--- src/rtl/lfsr_pkg.sv ---
// Shared LFSR definitions: mode encodings and single-step helpers.
// Helpers operate on a 64-bit container; callers pass the real width.
package lfsr_pkg;

  localparam int MODE_FIBONACCI = 0;
  localparam int MODE_GALOIS    = 1;
  localparam int MAX_W          = 64;

  // Output bit of a state: the MSB in both modes.
  function automatic logic lfsr_obit(input logic [MAX_W-1:0] s, input int unsigned w);
    logic [5:0] msb;
    msb = 6'(w - 1);
    return s[msb];
  endfunction

  // One left-shifting LFSR step; result masked back to w bits.
  function automatic logic [MAX_W-1:0] lfsr_step(input logic [MAX_W-1:0] s,
                                                 input logic [MAX_W-1:0] taps,
                                                 input int              mode,
                                                 input int unsigned     w);
    logic [MAX_W-1:0] mask;
    logic [MAX_W-1:0] nxt;
    logic             o;
    mask = (w >= MAX_W) ? '1 : ((64'd1 << w) - 64'd1);
    o    = lfsr_obit(s, w);
    if (mode == MODE_GALOIS) nxt = (s << 1) ^ ({MAX_W{o}} & taps);
    else                     nxt = (s << 1) | {{(MAX_W-1){1'b0}}, ^(s & taps)};
    return nxt & mask;
  endfunction

endpackage

--- src/rtl/lfsr_step_unroll.sv ---
// Combinational STEP-deep unroll of the LFSR: word bit k is the output
// bit of sub-state k, next_state is the state after STEP steps.
module lfsr_step_unroll
  import lfsr_pkg::*;
#(
  parameter int               WIDTH = 8,
  parameter logic [WIDTH-1:0] TAPS  = 8'hB8,
  parameter int               MODE  = MODE_FIBONACCI,
  parameter int               STEP  = 1
) (
  input  logic [WIDTH-1:0] state,
  output logic [STEP-1:0]  word,
  output logic [WIDTH-1:0] next_state
);

  logic [STEP:0][WIDTH-1:0] chain;

  assign chain[0] = state;

  // Each sub-stage emits one output bit and feeds the next sub-stage.
  for (genvar k = 0; k < STEP; k++) begin : g_sub
    assign word[k]       = lfsr_obit(64'(chain[k]), WIDTH);
    assign chain[k+1]    = WIDTH'(lfsr_step(64'(chain[k]), 64'(TAPS), MODE, WIDTH));
  end

  assign next_state = chain[STEP];

endmodule

--- src/rtl/lfsr_stream_gen.sv ---
// PRBS word source on a valid/ready stream with lockup recovery and
// period detection. Optional word counter enabled by LFSR_WORD_CNT_EN.
module lfsr_stream_gen
  import lfsr_pkg::*;
#(
  parameter int               WIDTH        = 8,
  parameter logic [WIDTH-1:0] TAPS         = 8'hB8,
  parameter int               MODE         = MODE_FIBONACCI,
  parameter int               STEP         = 1,
  parameter logic [WIDTH-1:0] DEFAULT_SEED = 1
) (
  input  logic             clk,
  input  logic             rst_n,
  input  logic             enable,
  input  logic             load,
  input  logic [WIDTH-1:0] seed,
  output logic [STEP-1:0]  out_data,
  output logic             out_valid,
  input  logic             out_ready,
  output logic [WIDTH-1:0] state,
  output logic             period_done,
  output logic             lockup
`ifdef LFSR_WORD_CNT_EN
  ,
  output logic [31:0]      word_cnt
`endif
);

  logic [WIDTH-1:0] state_r;
  logic [WIDTH-1:0] seed_reg;
  logic [WIDTH-1:0] seed_eff;
  logic [WIDTH-1:0] nxt_state;
  logic [STEP-1:0]  word;
  logic             adv;

  lfsr_step_unroll #(
    .WIDTH (WIDTH),
    .TAPS  (TAPS),
    .MODE  (MODE),
    .STEP  (STEP)
  ) u_unroll (
    .state      (state_r),
    .word       (word),
    .next_state (nxt_state)
  );

  // A zero seed would lock the register, so substitute the default.
  assign seed_eff = (seed == '0) ? DEFAULT_SEED : seed;
  assign adv      = enable && !load && (!out_valid || out_ready);
  assign state    = state_r;

  // State, output word, handshake, lockup and period tracking.
  always_ff @(posedge clk or negedge rst_n) begin
    if (!rst_n) begin
      state_r     <= DEFAULT_SEED;
      seed_reg    <= DEFAULT_SEED;
      out_data    <= '0;
      out_valid   <= 1'b0;
      period_done <= 1'b0;
      lockup      <= 1'b0;
    end else if (load) begin
      state_r     <= seed_eff;
      seed_reg    <= seed_eff;
      out_valid   <= 1'b0;
      period_done <= 1'b0;
      lockup      <= 1'b0;
    end else begin
      period_done <= 1'b0;
      if (adv) begin
        out_valid <= 1'b1;
        if (state_r == '0) begin
          state_r  <= DEFAULT_SEED;
          lockup   <= 1'b1;
          out_data <= '0;
        end else begin
          state_r     <= nxt_state;
          out_data    <= word;
          period_done <= (nxt_state == seed_reg);
        end
      end else if (out_valid && out_ready) begin
        out_valid <= 1'b0;
      end
    end
  end

`ifdef LFSR_WORD_CNT_EN
  // Accepted-transfer counter; load clears it even on a coincident accept.
  always_ff @(posedge clk or negedge rst_n) begin
    if (!rst_n)                      word_cnt <= '0;
    else if (load)                   word_cnt <= '0;
    else if (out_valid && out_ready) word_cnt <= word_cnt + 32'd1;
  end
`endif

endmodule
--- config.mk ---
export PLATFORM = asap7
export DESIGN_NAME = lfsr_stream_gen
export DESIGN_NICKNAME = d
export VERILOG_FILES = /design/src/rtl/lfsr_pkg.sv /design/src/rtl/lfsr_step_unroll.sv /design/src/rtl/lfsr_stream_gen.sv
export SDC_FILE = /design/constraint.sdc
export NUM_CORES = 1
export LEC_CHECK = 0
export ABC_AREA = 1
export BUFFER_PORTS_ARGS = -buffer_cell BUFx2_ASAP7_75t_R
export CELL_PAD_IN_SITES_DETAIL_PLACEMENT = 1
export CELL_PAD_IN_SITES_GLOBAL_PLACEMENT = 1
export CORE_MARGIN = 2
export CORE_UTILIZATION = 39
export CORNER = TC
export DETAILED_ROUTE_END_ITERATION = 10
export GPL_TIMING_DRIVEN = 0
export PLACE_DENSITY_LB_ADDON = 0.1
export SYNTH_ARGS = -nofsm -noshare
export SYNTH_HDL_FRONTEND = slang
export SYNTH_SLANG_ARGS = --single-unit
--- constraint.sdc ---
# times in ps, capacitances in fF
create_clock -name clk -period 230 [get_ports clk]
set_clock_uncertainty 20 [all_clocks]
set_input_delay 23 -clock clk [delete_from_list [all_inputs] [get_ports clk]]
set_output_delay 23 -clock clk [all_outputs]
set_load 5 [all_outputs]
==> metrics.md, run 1 <==
| Metric | Value |
|---|---|
| Worst flop-to-flop path startpoint | `state[3]$_DFFE_PN0P_` |
| Top Family by Delay on Critical Path | `XOR/XNOR gates` |
| Syn_area_per_cell | `0.143 um2` |
| Cell chain of the critical path | `XOR2x1 -> XOR2x2 -> XOR2x2 -> NOR2x2` |
| Share of post-route cells with drive strength above 1 | `45.2%` |
| Die area | `112 um2` |
| CP required | `245 ps` |
| Root buffer cell | `BUFx2` |
| Num CTS Buffers | `3` |
| Clock Latency Late Sink | `46 ps` |
| Final Max Slew Viols | `0` |
| Final setup fails | `1` |
| Max Cap Viol | `0` |
| Final Util | `59.3%` |
| Reg2Reg Depth | `4` |
| Core area | `40.2 um2` |
| Min-delay src | `load` |
| Reg2Reg Capture Point | `period_done$_DFF_PN0_` |
| Critical Path AT | `247 ps` |
| Sink of the worst hold path | `state[1]$_DFFE_PN0P_` |
| Hold Slack | `3.75 ps` |
| Failing checks | `setup timing` |
| Clk buf depth | `2` |
| Synthesized cell area | `16.9 um2` |
| Share of the yosys chip area belonging to registers | `45.0%` |
| Layout Nets | `213` |
| Length of routed M4 wiring | `46 um` |
| Ports | `25` |
| Initial drt markers | `34` |
| Most frequent CP cell | `XOR2x2` |
| Crit-path max FO | `5` |
| Via density per instance | `5.18` |
| CP Capture Type | `register` |
| Antenna-violating nets left | `0` |
| HP Class | `in2reg` |
| Reg2Reg Setup Slack | `-3 ps` |
| Overall routing resource usage | `4.43%` |
| RSZ-0062 raised after global routing | `true` |
| #FFs+latches synth | `20` |
| I/O Buffers | `24` |
| Leakage power | `0.0152 uW` |
| Vias | `1270` |
| Yosys warns | `1` |
| Clock-pin slew on the worst setup and hold paths | `35 ps` |
| Peak VDD IR | `3670 uV` |
| Area of the multi-input gates | `8.03 um2` |
| Slew @ Worst Pin | `95.9 ps` |
| Syn-to-layout area delta | `41.7%` |
| TritonRoute pass-1 iters | `4` |
| Slowest CP cell | `DFFASRHQNx1` |
| First-pass GRT wire length | `630 um` |
| DRC Markers | `0` |
| Pwr Total | `278 uW` |
| Tcrit/Tclk final | `101%` |
| M2 Wirelength | `136 um` |
| Register area | `7.58 um2` |
| Vias in the first global route | `1319` |
| Drt total wl | `388 um` |
| TritonCTS clock tree | `built` |
| # clock sinks | `20` |
| Buffers and inverters on the worst path | `0` |
| Fillcell total | `338` |
| Largest net degree at the start of global routing | `21` |
| Kind of critical path | `reg2reg` |
| Wire length on M3 | `195 um` |
| Critical Path Max Stage Delay | `87 ps` |
| Endpoints failing hold | `0` |
| Fmax | `4.29 GHz` |
| Synth Instances | `118` |
| Status | `finished with violations` |
| FP Rows | `23` |
| Antenna cells | `0` |
| Slew margin rel. | `70.0%` |
| Hold path cells | `3` |
| Global placer's final weighted congestion | `0.482` |
| Vert. Die Dim | `10.6 um` |
| Post-synth cell types | `22` |
| Power density cells | `11600 nW/um2` |
| WL per Instance | `1.58 um` |
| H-tree Lvls | `1` |
| Hpwl dp | `293 um` |
| Grt ovf | `0` |
| Initial Util | `41.9%` |
| CP Launch Type | `register` |
| Die Wd | `10.6 um` |
| Minimum clock period | `233 ps` |
| Final worst setup slack | `-2.84 ps` |
-- placed cells by master (no fill, tap or decap), drive strengths merged --
master / netlist / layout
OAI22: 1 / 1
BUF: 2 / 64
AO21: 10 / 10
NOR2: 13 / 13
XOR2: 3 / 3
AND2: 8 / 8
AND4: 2 / 2
TIEHI: 1 / 20
OA21: 2 / 2
XNOR2: 8 / 8
AOI21: 2 / 2
INV: 23 / 23
OR3: 1 / 1
OAI21: 3 / 3
NAND3: 1 / 1
AO221: 6 / 6
NAND2: 12 / 12
DFFASRHQN: 20 / 20
-- logic make-up (layout without fill, tap and decap cells) --
| group | Yosys count | count (layout) | synth area share (%) |
|---|---|---|---|
| other | 1 | 20 | 0.260 |
| buffers and inverters | 25 | 87 | 7.09 |
| AO/OA/AOI/OAI | 24 | 24 | 15.9 |
| AND/OR/NAND/NOR | 37 | 37 | 21.2 |
| XOR/XNOR | 11 | 11 | 10.6 |
| flip-flops | 20 | 20 | 45.0 |
-- report_power, final --
| part | internal [uW] | switching (uW) | leakage, uW | total, uW |
|---|---|---|---|---|
| clock | 28.1 | 32.0 | 0.000443 | 60.1 |
| combinational | 59.7 | 58.6 | 0.0114 | 118 |
| sequential | 89.5 | 10.2 | 0.00337 | 99.7 |
| total | 177 | 101 | 0.0152 | 278 |
-- per-layer routing --
layer,GRT usage (%),part of all wire [%]
M7,0,0
M5,1.12,2.3
M2,8.45,35
M4,2.57,12
M6,0,0
M3,9.34,50
-- repair_timing --
item                                    in CTS  in global routing
hold buffers                                24                  0
gates resized for setup                      1                  3
endpoints found under the setup margin       7                  6
pin swaps                                    2                  0
setup buffers                                8                  2
hold endpoints to repair                    36                  0
-- Yosys cell counts (all sizes together) --
| cell type | number | share of area [%] |
|---|---|---|
| NOR2 | 13 | 7.4 |
| TIEHI | 1 | 0.26 |
| NAND2 | 12 | 6.9 |
| NAND3 | 1 | 0.95 |
| BUF | 2 | 0.87 |
| OAI22 | 1 | 0.87 |
| AOI21 | 2 | 1.4 |
| AO21 | 10 | 5.2 |
| OAI21 | 3 | 2.1 |
| AND2 | 8 | 4.2 |
| AO221 | 6 | 5.2 |
| AND4 | 2 | 1.2 |
| OA21 | 2 | 1.2 |
| DFFASRHQN | 20 | 45 |
| INV | 23 | 6.2 |
| XOR2 | 3 | 2.9 |
| XNOR2 | 8 | 7.6 |
| OR3 | 1 | 0.52 |
-- worst max-delay path by stage --
stage,slack (ps),from,end,cells past startpoint
detailed placement,-5,state[3]$_DFFE_PN0P_,period_done$_DFF_PN0_,4
global route,-8,state[3]$_DFFE_PN0P_,period_done$_DFF_PN0_,4
global placement,-2,state[4]$_DFFE_PN0P_,period_done$_DFF_PN0_,4
finish,-3,state[3]$_DFFE_PN0P_,period_done$_DFF_PN0_,4
CTS,-4,state[3]$_DFFE_PN0P_,state[3],2
floorplan,4,state[4]$_DFFE_PN0P_,period_done$_DFF_PN0_,4
-- metrics by stage --
stage	TNS, ps	setup WS [ps]	std cells	area (um2)
after global routing	-22.2	-7.89	245	23.9
after floorplan	0	4.16	137	17.7
after detailed placement	-5.41	-5.41	207	20.8
after CTS	-5.96	-4.36	243	23.6
after global placement	-1.95	-1.95	207	20.8
final	-2.84	-2.84	245	23.9
-- cell type report --
type | instances | area share, %
multi-input cells | 72 | 33.6
flip-flops and latches | 20 | 31.7
repair buffers | 58 | 18.6
well taps | 46 | 5.62
inverters | 23 | 4.46
tie cells | 20 | 3.66
clock buffers | 4 | 1.65
plain buffers | 2 | 0.611
-- tightest hold or removal path, cell delays in order --
cell and delay [ps]:
BUFx2 21, AND2x2 24, AO221x1 21
No activity file was read; power rests on OpenSTA's default activity.
==> run 2: changes to the inputs <==
--- a/config.mk
+++ b/config.mk
@@ -8,3 +8,2 @@
 export ABC_AREA = 1
-export BUFFER_PORTS_ARGS = -buffer_cell BUFx2_ASAP7_75t_R
 export CELL_PAD_IN_SITES_DETAIL_PLACEMENT = 1
@@ -12,5 +11,6 @@
 export CORE_MARGIN = 2
-export CORE_UTILIZATION = 39
+export CORE_UTILIZATION = 44
 export CORNER = TC
 export DETAILED_ROUTE_END_ITERATION = 10
+export DONT_BUFFER_PORTS = 1
 export GPL_TIMING_DRIVEN = 0
==> constraint.sdc (replaced) <==
# times in ps, capacitances in fF
create_clock -name clk -period 230 [get_ports clk]
set_clock_uncertainty 20 [all_clocks]
set_input_delay 11.5 -clock clk [delete_from_list [all_inputs] [get_ports clk]]
set_output_delay 11.5 -clock clk [all_outputs]
set_load 5 [all_outputs]
==> run 2 against run 1 <==
Against the previous run: the run now ends clean; clock-buffer cell count is 1 lower; power is 8.9% lower; cell area down 4.6%; global-route usage is 1.0 points higher; via count up 3.7%; critical path depth is the same; sequential power about the same; first-iteration DRC count is 53% lower; non-clock buffer count fell by 10; critical path type unchanged; largest power group unchanged.
==> metrics.md, run 2 (synthesized netlist as in run 1, its figures left out) <==
| Metric | Value |
|---|---|
| Commonest cells after routing, fill and taps aside | `47 x BUFx2, 21 x INVx1, 20 x DFFASRHQNx1, 20 x TIEHIx1, 11 x NOR2x1` |
| Minimum clock period | `226 ps (-6.98 ps)` |
| # clock sinks | `20 (unchanged)` |
| Num CTS Buffers | `3 (unchanged)` |
| Clock-pin slew on the worst setup and hold paths | `32 ps (-3 ps)` |
| Placed cells | `181 (-13%)` |
| Hpwl dp | `280 um (-4.3%)` |
| Reg2Reg Capture Point | `period_done$_DFF_PN0_` |
| Vias in the first global route | `1361 (+3.2%)` |
| Initial drt markers | `16 (-53%)` |
| I/O Buffers | `0 (-100%)` |
| Vert. Die Dim | `10.2 um (-3.6%)` |
| Power density cells | `11100 nW/um2 (-4.6%)` |
| Reg2Reg Depth | `4 (unchanged)` |
| Drt total wl | `434 um (+12%)` |
| FP Rows | `22 (-4.3%)` |
| First-pass GRT wire length | `691 um (+9.7%)` |
| Core area | `36.2 um2 (-9.9%)` |
| Reg2Reg Setup Slack | `4 ps (+7 ps)` |
| TNS Setup | `0 ps (+2.84 ps)` |
| Tcrit/Tclk final | `98.2% (-3.0 points)` |
| Sink of the worst hold path | `state[6]$_DFFE_PN0P_` |
| Syn-to-layout area delta | `35.2%` |
| Vias | `1317 (+3.7%)` |
| Wire length on M3 | `231 um (+18%)` |
| Max Cap Viol | `0 (unchanged)` |
| RSZ-0062 raised after global routing | `true` |
| Largest net degree at the start of global routing | `21 (unchanged)` |
| Root buffer cell | `BUFx2` |
| Endpoints failing hold | `0 (unchanged)` |
| Final Max Slew Viols | `0 (unchanged)` |
| Grt ovf | `0 (unchanged)` |
| Antenna cells | `0 (unchanged)` |
| Overall routing resource usage | `5.46% (+1.0 points)` |
| Layout Nets | `203 (-4.7%)` |
| CP Capture Type | `register` |
| Kind of critical path | `reg2reg` |
| Critical Path AT | `238 ps (-9 ps)` |
| WL per Instance | `1.87 um (+18%)` |
| Hold Slack | `1.79 ps (-1.96 ps)` |
| Global placer's final weighted congestion | `0.500 (+3.7%)` |
| Via density per instance | `5.68 (+9.5%)` |
| Hold path cells | `4 (+1)` |
| Final worst setup slack | `4.14 ps (+6.98 ps)` |
| Fmax | `4.43 GHz (+3.1%)` |
| Share of post-route cells with drive strength above 1 | `42.0% (-3.2 points)` |
| Min-delay src | `seed[6]` |
| Ports | `25 (unchanged)` |
| Leakage power | `0.0139 uW (-8.5%)` |
| CP required | `242 ps (-2 ps)` |
| Dpl ws | `-3.21 ps (+2.21 ps)` |
| Slew margin rel. | `70.6% (+0.56 points)` |
| M2 Wirelength | `127 um (-6.6%)` |
| Peak VDD IR | `3380 uV (-7.8%)` |
| Initial Util | `46.5% (+4.6 points)` |
| Clock Latency Late Sink | `47 ps (about the same)` |
| HP Class | `in2reg` |
| Commonest non-fill, non-tap cell in the layout | `BUFx2` |
| DRC Markers | `0 (unchanged)` |
| Clk buf depth | `2 (unchanged)` |
| H-tree Lvls | `1 (unchanged)` |
| Final setup fails | `0 (-1)` |
| TritonRoute pass-1 iters | `4 (unchanged)` |
| Die Wd | `10.2 um (-3.6%)` |
| Die area | `104 um2 (-7.1%)` |
| Worst flop-to-flop path startpoint | `state[7]$_DFFE_PN0P_` |
| TritonCTS clock tree | `built` |
| Fin cells | `232 (-5.3%)` |
| CP Launch Type | `register` |
| Length of routed M4 wiring | `61 um (+33%)` |
| Status | `finished clean` |
| Slew @ Worst Pin | `94.1 ps (-1.78 ps)` |
| Crit-path max FO | `4 (-1)` |
| Antenna-violating nets left | `0 (unchanged)` |
[run 2: cell types whose count changed in the layout (fill, tap and decap cells not counted)]
| cell | before | now |
|---|---|---|
| BUFx2 | 52 | 47 |
| BUFx3 | 10 | 6 |
| BUFx6f | 1 | 0 |
| BUFx8 | 1 | 0 |
[run 2: per-stage QoR]
stage,power [uW],instance area [um2],utilization [%]
2_1_floorplan,180,17.7,-
3_3_place_gp,187,19.0,52.3
3_5_place_dp,188,19.0,52.3
4_1_cts,251,22.6,62.3
5_1_grt,261,22.8,62.9
6_report,253,22.8,62.9
[run 2: critical path, stage by stage, from the launching register on]
cell and delay [ps]:
DFFASRHQNx1 80, XOR2x1 33, XOR2x2 38, XOR2x2 30, NOR2x2 10
[run 2: area by class of cell]
type | count | area, um2
Clock buffer | 3 | 0.219
Buffer | 2 | 0.146
Fill cell | 299 | 13.5
Timing Repair Buffer | 48 | 3.59
Multi-Input combinational cell | 72 | 8.03
Tap cell | 44 | 1.28
Inverter | 23 | 1.06
Tie cell | 20 | 0.875
Sequential cell | 20 | 7.58
[run 2: worst max-delay path by stage]
stage                         startpoint                    end  cells past startpoint
finish              state[7]$_DFFE_PN0P_  period_done$_DFF_PN0_                      4
global route        state[7]$_DFFE_PN0P_  period_done$_DFF_PN0_                      4
CTS                 state[7]$_DFFE_PN0P_  period_done$_DFF_PN0_                      4
detailed placement  state[3]$_DFFE_PN0P_  period_done$_DFF_PN0_                      4
global placement    state[4]$_DFFE_PN0P_  period_done$_DFF_PN0_                      4
floorplan           state[4]$_DFFE_PN0P_  period_done$_DFF_PN0_                      4
[run 2: metal layers]
metal	vias up	global-route usage, %	part of all wire, %
M2	728	9.34	29
M5	0	1.44	3.0
M4	18	3.40	14
M6	0	0	0
M1	490	-	-
M3	81	12.2	53
M7	-	0	0
[run 2: what timing repair did]
action	in CTS	in global routing
setup buffers	4	2
resized for setup	0	1
hold buffers	42	0
setup endpoints to repair	1	6
endpoints found under the hold margin	40	0
pin swaps	0	1
[run 2: report_power, final]
group / internal, uW / leakage [uW] / switching, uW
Sequential: 89.5 / 0.00337 / 11.7
Combinational: 51.2 / 0.0103 / 55.9
Clock: 13.7 / 0.000205 / 31.2
Total: 154 / 0.0139 / 98.8
==> run 3: changes to the inputs <==
CORE_UTILIZATION = 49   (was 44)
clock period = 257 ps   (was 230 ps; I/O delays follow)
==> run 3 against run 2 <==
Against the previous run: core utilization up 6.1 points; combinational power decreased by 13%; sequential power is 8% lower; via count up 1.2%; hold slack gained 0.96 ps; cell area down 0.90%; critical endpoint unchanged; largest power group unchanged.
==> metrics.md, run 3 (synthesized netlist as in run 1, its figures left out) <==
| Metric | Value |
|---|---|
| Minimum clock period | `241 ps (+15.5 ps)` |
| Syn-to-layout area delta | `34.0%` |
| Die Wd | `9.86 um (-3.2%)` |
| Die area | `97.3 um2 (-6.3%)` |
| Critical Path AT | `256 ps (+18 ps)` |
| Clock Latency Late Sink | `48 ps (about the same)` |
| Layout Nets | `200 (-1.5%)` |
| CP Launch Type | `register` |
| RSZ-0062 raised after global routing | `false` |
| CP Capture Type | `register` |
| Crit-path max FO | `5 (+1)` |
| Final Max Slew Viols | `0 (unchanged)` |
| Ports | `25 (unchanged)` |
| Antenna-violating nets left | `0 (unchanged)` |
| Hpwl dp | `273 um (-2.5%)` |
| Cell chain of the critical path | `XOR2x1 -> XOR2x2 -> XOR2x2 -> NOR2x2` |
| WL per Instance | `2.08 um (+11%)` |
| Core area | `32.8 um2 (-9.6%)` |
| Vias | `1333 (+1.2%)` |
| I/O Buffers | `0 (unchanged)` |
| First-pass GRT wire length | `741 um (+7.2%)` |
| Max Cap Viol | `0 (unchanged)` |
| Drt total wl | `475 um (+9.4%)` |
| Grt ovf | `0 (unchanged)` |
| Num CTS Buffers | `3 (unchanged)` |
| Clk buf depth | `2 (unchanged)` |
| Buffers and inverters on the worst path | `0 (unchanged)` |
| Status | `finished clean` |
| Slowest CP cell | `DFFASRHQNx1` |
| Root buffer cell | `BUFx2` |
| Share of post-route cells with drive strength above 1 | `40.9% (-1.2 points)` |
| Commonest cells after routing, fill and taps aside | `50 x BUFx2, 22 x INVx1, 20 x DFFASRHQNx1, 20 x TIEHIx1, 11 x NOR2x1` |
| Top Family by Delay on Critical Path | `XOR/XNOR gates` |
| HP Class | `in2reg` |
| Power density cells | `10600 nW/um2 (-4.4%)` |
| Critical Path Max Stage Delay | `88 ps (+8 ps)` |
| CP required | `272 ps (+30 ps)` |
| Total cell area at the placement stage | `18.9 um2 (-0.31%)` |
| TritonRoute pass-1 iters | `5 (+1)` |
| Initial drt markers | `27 (+11)` |
| Largest net degree at the start of global routing | `21 (unchanged)` |
| Antenna cells | `0 (unchanged)` |
| Commonest non-fill, non-tap cell in the layout | `BUFx2` |
| Tcrit/Tclk final | `93.9% (-4.3 points)` |
| H-tree Lvls | `1 (unchanged)` |
| Fmax | `4.14 GHz (-6.4%)` |
| Vias in the first global route | `1329 (-2.4%)` |
| Most frequent CP cell | `XOR2x2` |
| Fillcell total | `281 (-6.0%)` |
| Initial Util | `51.4% (+4.9 points)` |
| Kind of critical path | `reg2reg` |
| Final setup fails | `0 (unchanged)` |
| Final Instance Area | `22.6 um2 (-0.90%)` |
| Clock-pin slew on the worst setup and hold paths | `35 ps (+3 ps)` |
| FP Rows | `21 (-4.5%)` |
| Overall routing resource usage | `6.17% (+0.71 points)` |
| Fin cells | `228 (-1.7%)` |
| Via density per instance | `5.85 (+3.0%)` |
| Slew margin rel. | `71.5% (+0.88 points)` |
| Placed cells | `179 (-1.1%)` |
| # clock sinks | `20 (unchanged)` |
| Vert. Die Dim | `9.86 um (-3.2%)` |
| Peak VDD IR | `5940 uV (+76%)` |
| TNS Setup | `0 ps (unchanged)` |
| Slew @ Worst Pin | `91.3 ps (-2.81 ps)` |
| TritonCTS clock tree | `built` |
| Leakage power | `0.0136 uW (-1.8%)` |
| DRC Markers | `0 (unchanged)` |
| Pwr Total | `240 uW (-5.3%)` |
| Endpoints failing hold | `0 (unchanged)` |
| Global placer's final weighted congestion | `0.502 (+0.52%)` |
## run 3: final cells by class
type                       instances  area [um2]  area share [%]
tap                               42        1.22            5.42
timing repair buffer              45        3.28            14.5
buffer                             2       0.146           0.646
sequential                        20        7.58            33.6
tie                               20       0.875            3.87
multi-input combinational         72        8.03            35.6
inverter                          23        1.05            4.65
clock buffer                       4       0.394            1.74
## run 3: repair_timing
action / in CTS / in global routing
resized for setup: 0 / 0
endpoints found under the setup margin: 0 / 0
setup buffers: 0 / 0
hold buffers: 45 / 0
endpoints found under the hold margin: 40 / 0
## run 3: path summary, 6_finish.rpt
| kind | depth (start not counted) | end | slack, ps | from |
|---|---|---|---|---|
| worst max-delay path | 4 | period_done$_DFF_PN0_ | 16 | state[3]$_DFFE_PN0P_ |
| max in group asynchronous | 5 | seed_reg[0]$_DFFE_PN1P_ | 153 | rst_n |
| worst min register to register | 1 | lockup$_DFFE_PN0P_ | 37 | lockup$_DFFE_PN0P_ |
| worst max register to register | 4 | period_done$_DFF_PN0_ | 16 | state[3]$_DFFE_PN0P_ |
| min in group asynchronous | 5 | out_data$_DFFE_PN0P_ | 12 | rst_n |
| worst min-delay path | 4 | out_valid$_DFFE_PN0P_ | 3 | enable |
## run 3: metal layers
metal,GRT usage [%],vias to the layer above,wire (um)
M1,-,486,-
M2,11.7,725,149
M3,13.8,106,254
M4,2.46,16,56
M5,1.88,0,14
M6,0,0,0
M7,0,-,0
## run 3: power by group
part	total (uW)	internal (uW)	switching, uW
Combinational	93.1	43.3	49.7
Sequential	93.0	80.1	12.9
Clock	53.7	25.1	28.6
Total	240	149	91.3
## run 3: worst reg2reg max path: stages, from the launching register on
cell	delay [ps]
DFFASRHQNx1	88
XOR2x1	39
XOR2x2	41
XOR2x2	30
NOR2x2	11
## run 3: per-stage QoR
step / hold WS (ps) / util (%) / setup WS (ps)
after global placement: -31.6 / 57.7 / 25.2
after CTS: 0.0320 / 68.9 / 20.1
after floorplan: -33.8 / - / 31.2
after detailed placement: -31.1 / 57.7 / 22.6
after global routing: 3.34 / 68.9 / 9.95
final: 2.75 / 68.9 / 15.6
